==> config.mk <==
export PLATFORM = ihp-sg13g2
export DESIGN_NAME = mig_eval_seq
export DESIGN_NICKNAME = d
export VERILOG_FILES = /design/src/rtl/mig_eval_pkg.sv /design/src/rtl/mig_maj_node.sv /design/src/rtl/mig_eval_seq.sv
export SDC_FILE = /design/constraint.sdc
export NUM_CORES = 1
export LEC_CHECK = 0
export BUFFER_PORTS_ARGS = -buffer_cell sg13g2_buf_2
export CORE_ASPECT_RATIO = 2
export CORE_MARGIN = 30
export CORE_UTILIZATION = 62
export CTS_BUF_LIST = sg13g2_buf_8 sg13g2_buf_16
export CTS_CLUSTER_DIAMETER = 60
export DETAILED_ROUTE_END_ITERATION = 7
export HOLD_SLACK_MARGIN = 0.03
export PLACE_DENSITY = 0.82
export RECOVER_POWER = 25
export SYNTH_ARGS = -nofsm -noshare
export SYNTH_HDL_FRONTEND = slang
export SYNTH_SLANG_ARGS = --single-unit
==> constraint.sdc <==
create_clock -name clk -period 2.3 [get_ports clk]
set_input_delay 0.46 -clock clk [delete_from_list [all_inputs] [get_ports clk]]
set_output_delay 0.46 -clock clk [all_outputs]
set_load 0.005 [all_outputs]
==> src/rtl/mig_eval_pkg.sv <==
// Shared constants for the sequential MIG evaluator.
// Holds the FSM encoding, the node index map and the config word field positions.
package mig_eval_pkg;

  typedef logic [1:0] state_t;

  localparam state_t ST_IDLE = 2'd0;
  localparam state_t ST_EVAL = 2'd1;
  localparam state_t ST_DONE = 2'd2;

  // Node index space: constant zero, then primary inputs, then gate results
  localparam int CONST0_IDX = 0;
  localparam int INPUT_BASE = 1;

  function automatic int gate_base(input int num_inputs);
    return INPUT_BASE + num_inputs;
  endfunction

  // Gate word: operand k occupies {inv_k, sel_k}, packed LSB first
  function automatic int op_sel_lsb(input int sel_w, input int k);
    return k * (sel_w + 1);
  endfunction

  function automatic int op_inv_bit(input int sel_w, input int k);
    return k * (sel_w + 1) + sel_w;
  endfunction

  // Control word: {num_gates, out_inv, out_sel}, packed LSB first
  function automatic int ctl_inv_bit(input int sel_w);
    return sel_w;
  endfunction

  function automatic int ctl_cnt_lsb(input int sel_w);
    return sel_w + 1;
  endfunction

endpackage

==> src/rtl/mig_maj_node.sv <==
// Three-input majority with a per-operand complement.
// Purely combinational so it can be replicated for parallel evaluation lanes.
module mig_maj_node (
  input  logic a,
  input  logic b,
  input  logic c,
  input  logic inv_a,
  input  logic inv_b,
  input  logic inv_c,
  output logic maj
);

  logic a_eff;
  logic b_eff;
  logic c_eff;

  // Apply the complement bits, then take the majority
  always_comb begin
    a_eff = a ^ inv_a;
    b_eff = b ^ inv_b;
    c_eff = c ^ inv_c;
    maj   = (a_eff & b_eff) | (a_eff & c_eff) | (b_eff & c_eff);
  end

endmodule

==> src/rtl/mig_eval_seq.sv <==
// Runtime-programmable majority-inverter-graph evaluator.
// A register-based gate program is loaded while idle; each accepted input
// vector is then evaluated one gate per clock and the selected node is
// presented on y with a valid/ready handshake.
//
//   state | meaning
//   IDLE  | ready for a vector; config writes accepted here only
//   EVAL  | evaluating gate[cnt] this cycle
//   DONE  | result valid on y, waiting for out_ready
module mig_eval_seq
  import mig_eval_pkg::*;
#(
  parameter  int NUM_INPUTS = 4,
  parameter  int MAX_GATES  = 8,
  localparam int NODES      = 1 + NUM_INPUTS + MAX_GATES,
  localparam int SEL_W      = $clog2(NODES),
  localparam int CNT_W      = $clog2(MAX_GATES + 1),
  localparam int CFG_W      = 3 * (SEL_W + 1),
  localparam int ADDR_W     = $clog2(MAX_GATES + 1)
) (
  input  logic                  clk,
  input  logic                  rst,
  input  logic                  cfg_we,
  input  logic [ADDR_W-1:0]     cfg_addr,
  input  logic [CFG_W-1:0]      cfg_data,
  output logic                  cfg_err,
  input  logic                  in_valid,
  output logic                  in_ready,
  input  logic [NUM_INPUTS-1:0] x,
  output logic                  out_valid,
  input  logic                  out_ready,
  output logic                  y
);

  localparam int GB    = gate_base(NUM_INPUTS);
  localparam int PAD   = 2 ** SEL_W;
  localparam int CTL_W = SEL_W + 1 + CNT_W;
  localparam logic [ADDR_W-1:0] ADDR_CTL = ADDR_W'(MAX_GATES);
  localparam logic [CNT_W-1:0]  CNT_MAX  = CNT_W'(MAX_GATES);

  logic [CFG_W-1:0]      gate_cfg [MAX_GATES];
  logic [CTL_W-1:0]      ctl_q;
  state_t                state;
  logic [CNT_W-1:0]      cnt;
  logic [NUM_INPUTS-1:0] x_q;
  logic [MAX_GATES-1:0]  gate_q;
  logic                  y_q;
  logic                  cfg_err_q;

  logic [SEL_W-1:0]      out_sel;
  logic                  out_inv;
  logic [CNT_W-1:0]      ng_raw;
  logic [CNT_W-1:0]      ng_eff;
  logic [CFG_W-1:0]      cur_word;
  logic [MAX_GATES-1:0]  gate_vis;
  logic [MAX_GATES-1:0]  gate_next;
  logic [PAD-1:0]        eval_nodes;
  logic [PAD-1:0]        y_nodes;
  logic [SEL_W-1:0]      op_sel [3];
  logic [2:0]            op_inv;
  logic [2:0]            op_val;
  logic                  maj_out;
  logic                  y_next;

  // Decode the control word; oversize gate counts saturate at capacity
  always_comb begin
    out_sel = ctl_q[SEL_W-1:0];
    out_inv = ctl_q[ctl_inv_bit(SEL_W)];
    ng_raw  = ctl_q[ctl_cnt_lsb(SEL_W) +: CNT_W];
    ng_eff  = (ng_raw > CNT_MAX) ? CNT_MAX : ng_raw;
  end

  // Fetch the gate word addressed by cnt
  always_comb begin
    cur_word = '0;
    for (int g = 0; g < MAX_GATES; g++) begin
      if (cnt == CNT_W'(g)) cur_word = gate_cfg[g];
    end
  end

  // Operand node view: only gates strictly before cnt are visible, and the
  // zero padding above NODES makes out-of-range selects read 0
  always_comb begin
    for (int g = 0; g < MAX_GATES; g++) begin
      gate_vis[g] = gate_q[g] & (CNT_W'(g) < cnt);
    end
    eval_nodes = '0;
    eval_nodes[CONST0_IDX] = 1'b0;
    eval_nodes[INPUT_BASE +: NUM_INPUTS] = x_q;
    eval_nodes[GB +: MAX_GATES] = gate_vis;
  end

  // Split the gate word into three operand selects and complement bits
  always_comb begin
    for (int k = 0; k < 3; k++) begin
      op_sel[k] = cur_word[op_sel_lsb(SEL_W, k) +: SEL_W];
      op_inv[k] = cur_word[op_inv_bit(SEL_W, k)];
      op_val[k] = eval_nodes[op_sel[k]];
    end
  end

  mig_maj_node u_maj (
    .a     (op_val[0]),
    .b     (op_val[1]),
    .c     (op_val[2]),
    .inv_a (op_inv[0]),
    .inv_b (op_inv[1]),
    .inv_c (op_inv[2]),
    .maj   (maj_out)
  );

  // Node registers with the current gate result folded in
  always_comb begin
    gate_next = gate_q;
    for (int g = 0; g < MAX_GATES; g++) begin
      if (cnt == CNT_W'(g)) gate_next[g] = maj_out;
    end
  end

  // Output value as it will be registered on DONE entry; from IDLE (zero
  // gates) the raw input vector is used since x_q is only being loaded
  always_comb begin
    y_nodes = '0;
    if (state == ST_IDLE) begin
      y_nodes[INPUT_BASE +: NUM_INPUTS] = x;
    end else begin
      y_nodes[INPUT_BASE +: NUM_INPUTS] = x_q;
      y_nodes[GB +: MAX_GATES] = gate_next;
    end
    y_next = y_nodes[out_sel] ^ out_inv;
  end

  // Config register file: writes land only while idle and in range
  always_ff @(posedge clk) begin
    if (rst) begin
      for (int g = 0; g < MAX_GATES; g++) gate_cfg[g] <= '0;
      ctl_q <= '0;
    end else if (cfg_we && (state == ST_IDLE)) begin
      for (int g = 0; g < MAX_GATES; g++) begin
        if (cfg_addr == ADDR_W'(g)) gate_cfg[g] <= cfg_data;
      end
      if (cfg_addr == ADDR_CTL) ctl_q <= cfg_data[CTL_W-1:0];
    end
  end

  // Rejected-write flag, one cycle after the offending strobe
  always_ff @(posedge clk) begin
    if (rst) cfg_err_q <= 1'b0;
    else     cfg_err_q <= cfg_we && ((state != ST_IDLE) || (cfg_addr > ADDR_CTL));
  end

  // Sequencer: accept, step through gates, hold result until taken
  always_ff @(posedge clk) begin
    if (rst) begin
      state  <= ST_IDLE;
      cnt    <= '0;
      x_q    <= '0;
      gate_q <= '0;
      y_q    <= 1'b0;
    end else begin
      case (state)
        ST_IDLE: begin
          if (in_valid) begin
            x_q    <= x;
            gate_q <= '0;
            cnt    <= '0;
            if (ng_eff == '0) begin
              state <= ST_DONE;
              y_q   <= y_next;
            end else begin
              state <= ST_EVAL;
            end
          end
        end
        ST_EVAL: begin
          gate_q <= gate_next;
          cnt    <= cnt + CNT_W'(1);
          if (cnt == ng_eff - CNT_W'(1)) begin
            state <= ST_DONE;
            y_q   <= y_next;
          end
        end
        ST_DONE: begin
          if (out_ready) state <= ST_IDLE;
        end
        default: state <= ST_IDLE;
      endcase
    end
  end

  assign in_ready  = (state == ST_IDLE);
  assign out_valid = (state == ST_DONE);
  assign y         = y_q;
  assign cfg_err   = cfg_err_q;

endmodule

==> impl_metrics.yaml, run 1 <==
clock_network:
  clock-sinks: 149
  clk_latency_ps: 370
  clockBufferDepth: 3
  numCtsBuffers: 49
  cts_setup_buffers: 0
  cts_resized: 0
  cts_tree: "built"
  root_buffer: "buf_8"
  path_clk_slew_ps: 30
  holdBufCountCts: 0
  cts_htree_levels: 5
worst_setup_path:
  r2r_slack_ps: 150
  r2r_start: "cnt[2]"
  slowest_stage: "mux4_1"
  max_stage_delay_ps: 230
  reg2reg_to: "gate_q[2]"
  critPathMaxFanout: 8
  cp_common_cell: "mux2_1"
  crit_required_ps: 2540
  start_kind: "flop"
  startpoint: "cnt[2]"
  cp-end-kind: "flop"
  rr_worst_depth: 12
  crit_buf_inv: 1
  crit_family: "multiplexers"
  path_cells: "buf_2 -> mux2_1 -> mux4_1 -> and2_2 -> mux2_1 -> mux4_1 -> mux2_1 -> xnor2_1 -> o21ai_1 -> nor2_2 -> nand3_1 -> a21oi_1"
  cp.arrival_ps: 2390
  path_class: "flop to flop"
status:
  status: "finished with violations"
  violations: "fanout limit"
power:
  power_density_nw_per_um2: 368
  ir_drop_uv: 6880
  leakage_nw: 510
worst_hold_path:
  min-delay-start: "cfg_data[1]"
  holdPathEnd: "gate_cfg[0][46]"
  min_path_cells: 3
  worstHoldPathType: "input pin to flop"
synthesis:
  ys_warn_count: 1
  ys.flop_type: "dfrbpq_1"
  avgSynthCellArea_um2: 15.7
  ys_ff_latch: 149
  syn_inst: 995
  syn-cell-area_um2: 15600
  ys_types: 37
  yosysSeqAreaShare_pct: 46.7
finish:
  finalNonFillerCells: 1251
  drive_gt1_share_pct: 8.47
  fillCellCount: 1085
  diodes: 0
  fin_util_pct: 74.5
  seq_area_um2: 7300
  fin_area_um2: 18600
  syn_to_final_growth_pct: 18.9
  nNetsFinal: 1270
  multi_input_area_um2: 7340
detailed_routing:
  vias_per_cell: 6.50
  first_pass_iters: 5
  wl_um: 35700
  via_count: 8132
  drt-wirelength-per-cell_um: 28.5
  postRouteAntennaNets: 0
  drc: 0
  first_iter_violations: 683
sta:
  period_needed_ps: 2150
  setup_viol: 0
  fin_crit_sh_pct: 93.3
  timing.final.ws_setup_ps: 154
  fin_setup_tns_ps: 0
  max_freq_mhz: 466
  grt_setup_unrepaired: "no"
  relSlewSlack_pct: 80.0
  drv_fanout: 1
  worstMarginPinSlew_ps: 501
  hold_viol_final: 0
  fin_skew_ps: 9.80
  drv_slew: 0
place:
  placed_cells: 1191
  hpwlAfterDp_um: 26900
  place_ws_ps: 180
  place_congestion: 0.505
  portBuffers: 31
  dpl-instance-area_um2: 17000
global_routing:
  grt_overflow: 0
  grt_antenna_before_repair: 0
  grt_pass1_vias: 7552
  grt_start_max_net_pins: 17
  grt_util_all_layers_pct: 9.85
  grt_pass1_wl_um: 53800
floorplan:
  n_tap_cell: 0
  start_util_pct: 62.7
  die_y_um: 285
  std_cell_rows: 59
  coreArea_um2: 24900
  die_area_um2: 49000
  ios: 32
  die_x_um: 172
run:
  maxCapViolCount: 0
[flip-flops by register name, summed over array words and instances (netlist names)]
register,flops
gate_cfg,120
ctl_q,9
gate_q,8
cnt,4
x_q,4
state,2
cfg_err,1
y,1
[per-stage QoR]
stage	hold WS, ps	total power [mW]
after CTS	238	6.83
final	263	6.84
after floorplan	271	3.75
after global routing	241	6.99
after detailed placement	286	3.84
after global placement	281	3.83
[where the power goes]
group | internal [mW] | switching [mW]
Combinational | 0.0792 | 0.164
Sequential | 3.55 | 0.0191
Clock | 2.07 | 0.948
Total | 5.71 | 1.13
[area by class of cell]
cell class	count	share of cell area, %
Timing Repair Buffer	146	6.46
Clock inverter	11	0.322
Multi-Input combinational cell	730	39.5
Clock buffer	49	8.09
Sequential cell	149	39.3
Inverter	17	0.508
Tie cell	149	5.82
[logic make-up (layout without fill, tap and decap cells)]
family / count (synthesis) / in the layout / share of synthesized area, %
xor gates and xnor gates: 6 / 6 / 0.557
DFF: 149 / 149 / 46.7
muxes: 73 / 73 / 11.0
and+or+nand+nor: 429 / 429 / 21.8
buffers and inverters: 115 / 223 / 6.31
other: 1 / 149 / 0.0464
AOI/OAI and AO/OA: 222 / 222 / 13.6
[how the worst max path moves through the flow]
stage / to / slack, ps / cells past startpoint
final: gate_q[2] / 150 / 12
after floorplan: y / 360 / 13
after detailed placement: gate_q[2] / 180 / 12
after global placement: gate_q[2] / 210 / 12
after CTS: gate_q[2] / 150 / 12
after global routing: gate_q[2] / 20 / 12
[worst reg2reg max path, delay by kind of cell, from the launching register on]
family | cells | stage delay, ps
DFF | 1 | 190
AOI/OAI and AO/OA | 2 | 180
and+or+nand+nor | 3 | 440
buffers and inverters | 1 | 160
xor gates and xnor gates | 1 | 130
muxes | 5 | 900
[Yosys cell counts (all sizes together) (3+ instances only)]
cell type | instances | area [um^2]
nand4 | 6 | 65.3
nor3 | 11 | 107
a21oi | 106 | 962
nand2b | 17 | 154
mux2 | 53 | 963
a22oi | 22 | 239
nand3 | 23 | 209
a21o | 4 | 50.8
nand2 | 267 | 1940
buf | 98 | 893
nor2b | 28 | 258
a221oi | 10 | 145
o21ai | 80 | 726
dfrbpq | 149 | 7300
or3 | 4 | 50.8
xor2 | 3 | 43.5
inv | 17 | 94.3
xnor2 | 3 | 43.5
and2 | 20 | 183
mux4 | 20 | 762
or2 | 8 | 72.6
nor2 | 41 | 308
[per-layer routing]
layer / wire length [um] / share of wire (%) / GRT usage, % / vias to the layer above
Metal1: - / - / - / 3870
Metal2: 18400 / 52 / 27.4 / 3729
Metal3: 13100 / 37 / 12.4 / 531
Metal4: 4130 / 12 / 1.21 / 2
Metal5: 24 / 0.067 / 0 / -
[placed cells by master, fill, tap and decap left out]
cell type  count
and4_1         1
o21ai_1       80
mux2_1        52
buf_1         99
and2_2         2
nand2b_1      17
nor2_1        38
nor2b_2        1
nand3b_1       1
xnor2_1        3
nor4_2         1
nor2b_1       27
inv_1         27
and3_1         1
inv_2          1
xor2_1         3
nand3_1       23
or2_1          8
nor3_2         1
nand4_1        6
and2_1        18
a21oi_1      106
buf_16        16
or3_1          4
tiehi        149
buf_8         35
nor2_2         3
a221oi_1      10
dfrbpq_1     149
a22oi_1       22
buf_2         40
buf_4          5
nor3_1        10
mux4_1        20
nand2_1      267
mux2_2         1
a21o_1         4
(Power assumes the default switching activity.)
==> inputs of run 2 (changes only) <==
--- a/config.mk
+++ b/config.mk
@@ -15,6 +15,7 @@
 export HOLD_SLACK_MARGIN = 0.03
 export PLACE_DENSITY = 0.82
 export RECOVER_POWER = 25
+export SETUP_SLACK_MARGIN = 0.3
 export SYNTH_ARGS = -nofsm -noshare
 export SYNTH_HDL_FRONTEND = slang
 export SYNTH_SLANG_ARGS = --single-unit
==> run 2 against run 1 <==
Compared with the run above:
- the run still ends with fanout limit unresolved
- die area did not move
- critical path depth rose by 2
- via count rose by 2.0%
- largest power group unchanged
==> impl_metrics.yaml, run 2 (synthesis gave the netlist of run 1 again) <==
place:
  place_congestion: 0.505
  portBuffers: 31
  hpwlAfterDp_um: 26900
  dpl-instance-area_um2: 17000
worst_setup_path:
  max_stage_delay_ps: 230
  reg2reg_to: "y"
  slowest_stage: "mux4_1"
  r2r_slack_ps: 170
  critPathMaxFanout: 8
  cp.arrival_ps: 2380
  cp-end-kind: "flop"
  r2r_start: "cnt[2]"
  crit_buf_inv: 3
  path_cells: "buf_8 -> mux2_2 -> mux4_1 -> and2_2 -> mux2_1 -> mux4_1 -> a22oi_1 -> xor2_1 -> buf_1 -> buf_1 -> a21o_1 -> a21oi_2 -> xor2_1 -> a21oi_1"
  crit_required_ps: 2550
  start_kind: "flop"
  path_class: "flop to flop"
  rr_worst_depth: 14
  crit_family: "multiplexers"
clock_network:
  path_clk_slew_ps: 30
  clk_latency_ps: 370
  clockBufferDepth: 3
  root_buffer: "buf_8"
  cts_tree: "built"
  cts_htree_levels: 5
  numCtsBuffers: 49
  holdBufCountCts: 0
  clock-sinks: 149
finish:
  largest-register: "gate_cfg"
  drive_gt1_share_pct: 9.86
  mostFrequentLayoutCell: "nand2_1"
  final_cell_mix: "nand2_1 (266), tiehi (149), dfrbpq_1 (147)"
  diodes: 0
  nNetsFinal: 1287
  largest_registers: "gate_cfg (120), ctl_q (9), gate_q (8)"
  syn_to_final_growth_pct: 20.4
  fin_area_um2: 18800
  largest_reg_flops: 120
global_routing:
  grt_antenna_before_repair: 0
  grt_overflow: 0
  grt_pass1_vias: 7620
  grt_start_max_net_pins: 17
  grt_util_all_layers_pct: 9.95
  grt_pass1_wl_um: 54300
detailed_routing:
  route.metal4.wl_um: 4160
  wl_metal2_um: 18700
  drc: 0
  postRouteAntennaNets: 0
  drt-wirelength-per-cell_um: 28.4
  via_count: 8294
  vias_per_cell: 6.54
  first_pass_iters: 5
  wl_metal3_um: 13200
  wl_um: 36100
  first_iter_violations: 741
sta:
  grt_setup_unrepaired: "yes"
  fin_setup_tns_ps: 0
  drv_fanout: 1
  fin_skew_ps: 10.2
  setup_viol: 0
  period_needed_ps: 2130
  worstMarginPinSlew_ps: 505
  relSlewSlack_pct: 79.9
  max_freq_mhz: 469
  fin_crit_sh_pct: 92.6
  hold_viol_final: 0
  drv_slew: 0
power:
  leakage_nw: 502
  power_density_nw_per_um2: 364
  ir_drop_uv: 6880
  power_mw: 6.85
status:
  violations: "fanout limit"
  status: "finished with violations"
worst_hold_path:
  min-delay-start: "cfg_data[1]"
  min_path_cells: 3
  worstHoldPathType: "input pin to flop"
  holdPathEnd: "gate_cfg[0][46]"
run:
  maxCapViolCount: 0
floorplan:
  die_x_um: 172
  n_tap_cell: 0
  die_area_um2: 49000
  std_cell_rows: 59
  ios: 32
  coreArea_um2: 24900
  die_y_um: 285
  start_util_pct: 62.7
==> run 2: cell type report <==
class                      count  area [um^2]
inverter                      17         94.3
tie                          149         1080
clock inverter                11         59.9
multi-input combinational    730         7390
sequential                   149         7300
fill                        1060         6110
clock buffer                  49         1500
timing repair buffer         163         1400
==> run 2: worst register-to-register path: stages (launching register included) <==
cell	delay (ps)
dfrbpq_2	220
buf_8	100
mux2_2	180
mux4_1	230
and2_2	130
mux2_1	130
mux4_1	190
a22oi_1	120
xor2_1	200
buf_1	100
buf_1	70
a21o_1	90
a21oi_2	70
xor2_1	110
a21oi_1	80
==> run 2: how the worst max path moves through the flow <==
stage,startpoint,end,slack (ps),cells past startpoint
2_1_floorplan,cnt[2],y,360,13
3_3_place_gp,cnt[2],gate_q[2],210,12
3_5_place_dp,cnt[2],gate_q[2],180,12
4_1_cts,cnt[2],gate_q[2],240,12
5_1_grt,cnt[2],gate_q[2],30,13
6_report,cnt[2],y,170,14
==> run 2: metrics by stage <==
stage                     hold slack, ps  cells  utilization, %  setup slack (ps)
after floorplan                      271   1143               -               362
after global placement               281   1191            68.2               212
after detailed placement             286   1191            68.2               180
after CTS                            238   1260            75.2               242
after global routing                 242   1268            75.5              25.1
final                                262   1268            75.5               169
==> run 2: report_power, final <==
group / internal, mW / total (mW) / switching [mW]
Sequential: 3.55 / 3.57 / 0.0193
Combinational: 0.0806 / 0.245 / 0.165
Clock: 2.08 / 3.03 / 0.950
Total: 5.71 / 6.85 / 1.13
==> run 2: what timing repair did <==
| action | in CTS | in global routing |
|---|---|---|
| resized for setup | 28 | 4 |
| setup buffers | 9 | 8 |
| setup endpoints to repair | 9 | 9 |
| pin swaps | 10 | 11 |
==> run 2: metal layers <==
metal   track usage [%]  vias to the layer above  share of wire [%]
Metal4             1.55                        0                 12
Metal2             27.5                     3824                 52
Metal5                0                        -                  0
Metal3             12.5                      559                 37
Metal1                -                     3911                  -
==> inputs of run 3 (changes only) <==
--- a/config.mk
+++ b/config.mk
@@ -6,7 +6,7 @@
 export NUM_CORES = 1
 export LEC_CHECK = 0
 export BUFFER_PORTS_ARGS = -buffer_cell sg13g2_buf_2
-export CORE_ASPECT_RATIO = 2
+export CORE_ASPECT_RATIO = 1.5
 export CORE_MARGIN = 30
 export CORE_UTILIZATION = 62
 export CTS_BUF_LIST = sg13g2_buf_8 sg13g2_buf_16
==> run 3 against run 2 <==
Compared with the run above:
- the flow still finishes with violations (fanout limit)
- largest power group unchanged
- combinational power hardly changed
- power is 0.44% lower
- highest routed layer is now Metal5
- critical path type unchanged
- cell area hardly changed
- maximum frequency is 0.69% higher
- critical endpoint is now gate_q[3]
- clock skew hardly changed
- die area is 1.6% lower
- sequential power hardly changed
- final cell count is 0.47% lower
==> impl_metrics.yaml, run 3 (synthesis gave the netlist of run 1 again) <==
status:
  status: "finished with violations"
  violations: "fanout limit"
sta:
  hold_viol_final: 0
  relSlewSlack_pct: 80.4
  period_needed_ps: 2120
  grt_setup_unrepaired: "yes"
  setup_viol: 0
  fin_setup_tns_ps: 0
  max_freq_mhz: 473
  fin_skew_ps: 10.4
  hold-worst-slack_ps: 268
  fin_crit_sh_pct: 92.0
  worstMarginPinSlew_ps: 490
  drv_slew: 0
  drv_fanout: 1
global_routing:
  grt_pass1_wl_um: 53700
  grt_overflow: 0
  grt_antenna_before_repair: 0
  grt_util_all_layers_pct: 9.73
  grt_start_max_net_pins: 17
  grt_pass1_vias: 7699
power:
  internal_power_mw: 5.71
  pwr-share-clk_pct: 44.0
  switching_share_pct: 16.2
  power_frac_seq_pct: 52.4
  ir_drop_uv: 7420
  leakage_nw: 497
  p_switching_mw: 1.10
  power_density_nw_per_um2: 362
  power_mw: 6.82
  pwr-share-comb_pct: 3.6
clock_network:
  clockBufferDepth: 3
  path_clk_slew_ps: 30
  cts_htree_levels: 5
  root_buffer: "buf_8"
  clk_latency_ps: 370
  numCtsBuffers: 49
  clock-sinks: 149
  cts_tree: "built"
floorplan:
  std_cell_rows: 51
  die_x_um: 190
  die_area_um2: 48300
  ios: 32
  n_tap_cell: 0
  start_util_pct: 62.8
  die_y_um: 255
  coreArea_um2: 24900
detailed_routing:
  via_count: 7976
  wl_metal3_um: 13900
  wl_metal2_um: 17500
  highest_layer: "Metal5"
  vias_per_cell: 6.32
  route.metal4.wl_um: 3410
  postRouteAntennaNets: 0
  wl_um: 34900
  first_iter_violations: 564
  drt-wirelength-per-cell_um: 27.6
  first_pass_iters: 5
  drc: 0
finish:
  nNetsFinal: 1281
  fin_area_um2: 18800
  drive_gt1_share_pct: 10.1
  diodes: 0
  fin_util_pct: 75.6
  largest_registers: "gate_cfg (120), ctl_q (9), gate_q (8)"
  final_cell_mix: "nand2_1 (266), tiehi (149), dfrbpq_1 (148)"
  largest_reg_flops: 120
  largest-register: "gate_cfg"
  mostFrequentLayoutCell: "nand2_1"
  syn_to_final_growth_pct: 20.3
place:
  place_congestion: 0.533
  portBuffers: 31
  dpl-instance-area_um2: 17000
  hpwlAfterDp_um: 25900
worst_setup_path:
  critPathMaxFanout: 6
  crit_required_ps: 2540
  start_kind: "flop"
  path_class: "flop to flop"
  cp.arrival_ps: 2360
  cp-end-kind: "flop"
run:
  maxCapViolCount: 0
worst_hold_path:
  worstHoldPathType: "input pin to flop"
==> run 3: cell count changes in the layout (fill, tap and decap cells not counted), sizes merged <==
cell | before | now
buf | 212 | 206
==> run 3: area by class of cell <==
cell class              count  area [um^2]
multi-input cells         730         7380
repair buffers            157         1390
clock inverters            11         59.9
tie cells                 149         1080
fillers                  1066         6080
inverters                  17         96.2
flip-flops and latches    149         7300
clock buffers              49         1500
==> run 3: worst max-delay path: stages, from the launching register on <==
cell and delay [ps]:
dfrbpq_1 260, inv_1 130, buf_2 160, nor2_2 140
a22oi_1 150, a21oi_2 130, mux4_1 250, a22oi_1 110
xor2_1 200, o21ai_1 100, nor2_2 120, buf_8 100
a22oi_1 70, nor2_1 70
==> run 3: timing repair <==
item,CTS,global route
hold buffers,0,0
endpoints found under the setup margin,9,19
setup buffers,11,3
resized for setup,30,6
pin swaps,14,10
==> run 3: per-stage QoR <==
| step | std cells | worst slack, ps |
|---|---|---|
| CTS | 1259 | 277 |
| global route | 1262 | 49.7 |
| detailed placement | 1188 | 149 |
| global placement | 1188 | 218 |
| finish | 1262 | 184 |
| floorplan | 1143 | 362 |
==> run 3: per-layer routing <==
metal	track usage [%]	vias up
Metal1	-	3898
Metal2	25.4	3620
Metal3	13.7	454
Metal4	1.26	4
Metal5	0	-
==> run 3: power by group through the flow <==
stage	clock network (mW)	logic [mW]	registers (mW)
6_report	3.00	0.244	3.57
5_1_grt	3.13	0.270	3.57
4_1_cts	3.00	0.236	3.57
3_5_place_dp	0	0.232	3.60
3_3_place_gp	0	0.229	3.60
2_1_floorplan	0	0.162	3.59
==> run 3: path summary, 6_finish.rpt <==
| check | startpoint | to | slack, ps | cells after the start |
|---|---|---|---|---|
| min reg2reg | gate_cfg[0][45] | gate_cfg[0][45] | 290 | 2 |
| min | cfg_data[8] | gate_cfg[0][38] | 270 | 3 |
| max | cnt[1] | gate_q[3] | 180 | 13 |
| max reg2reg | cnt[1] | gate_q[3] | 180 | 13 |
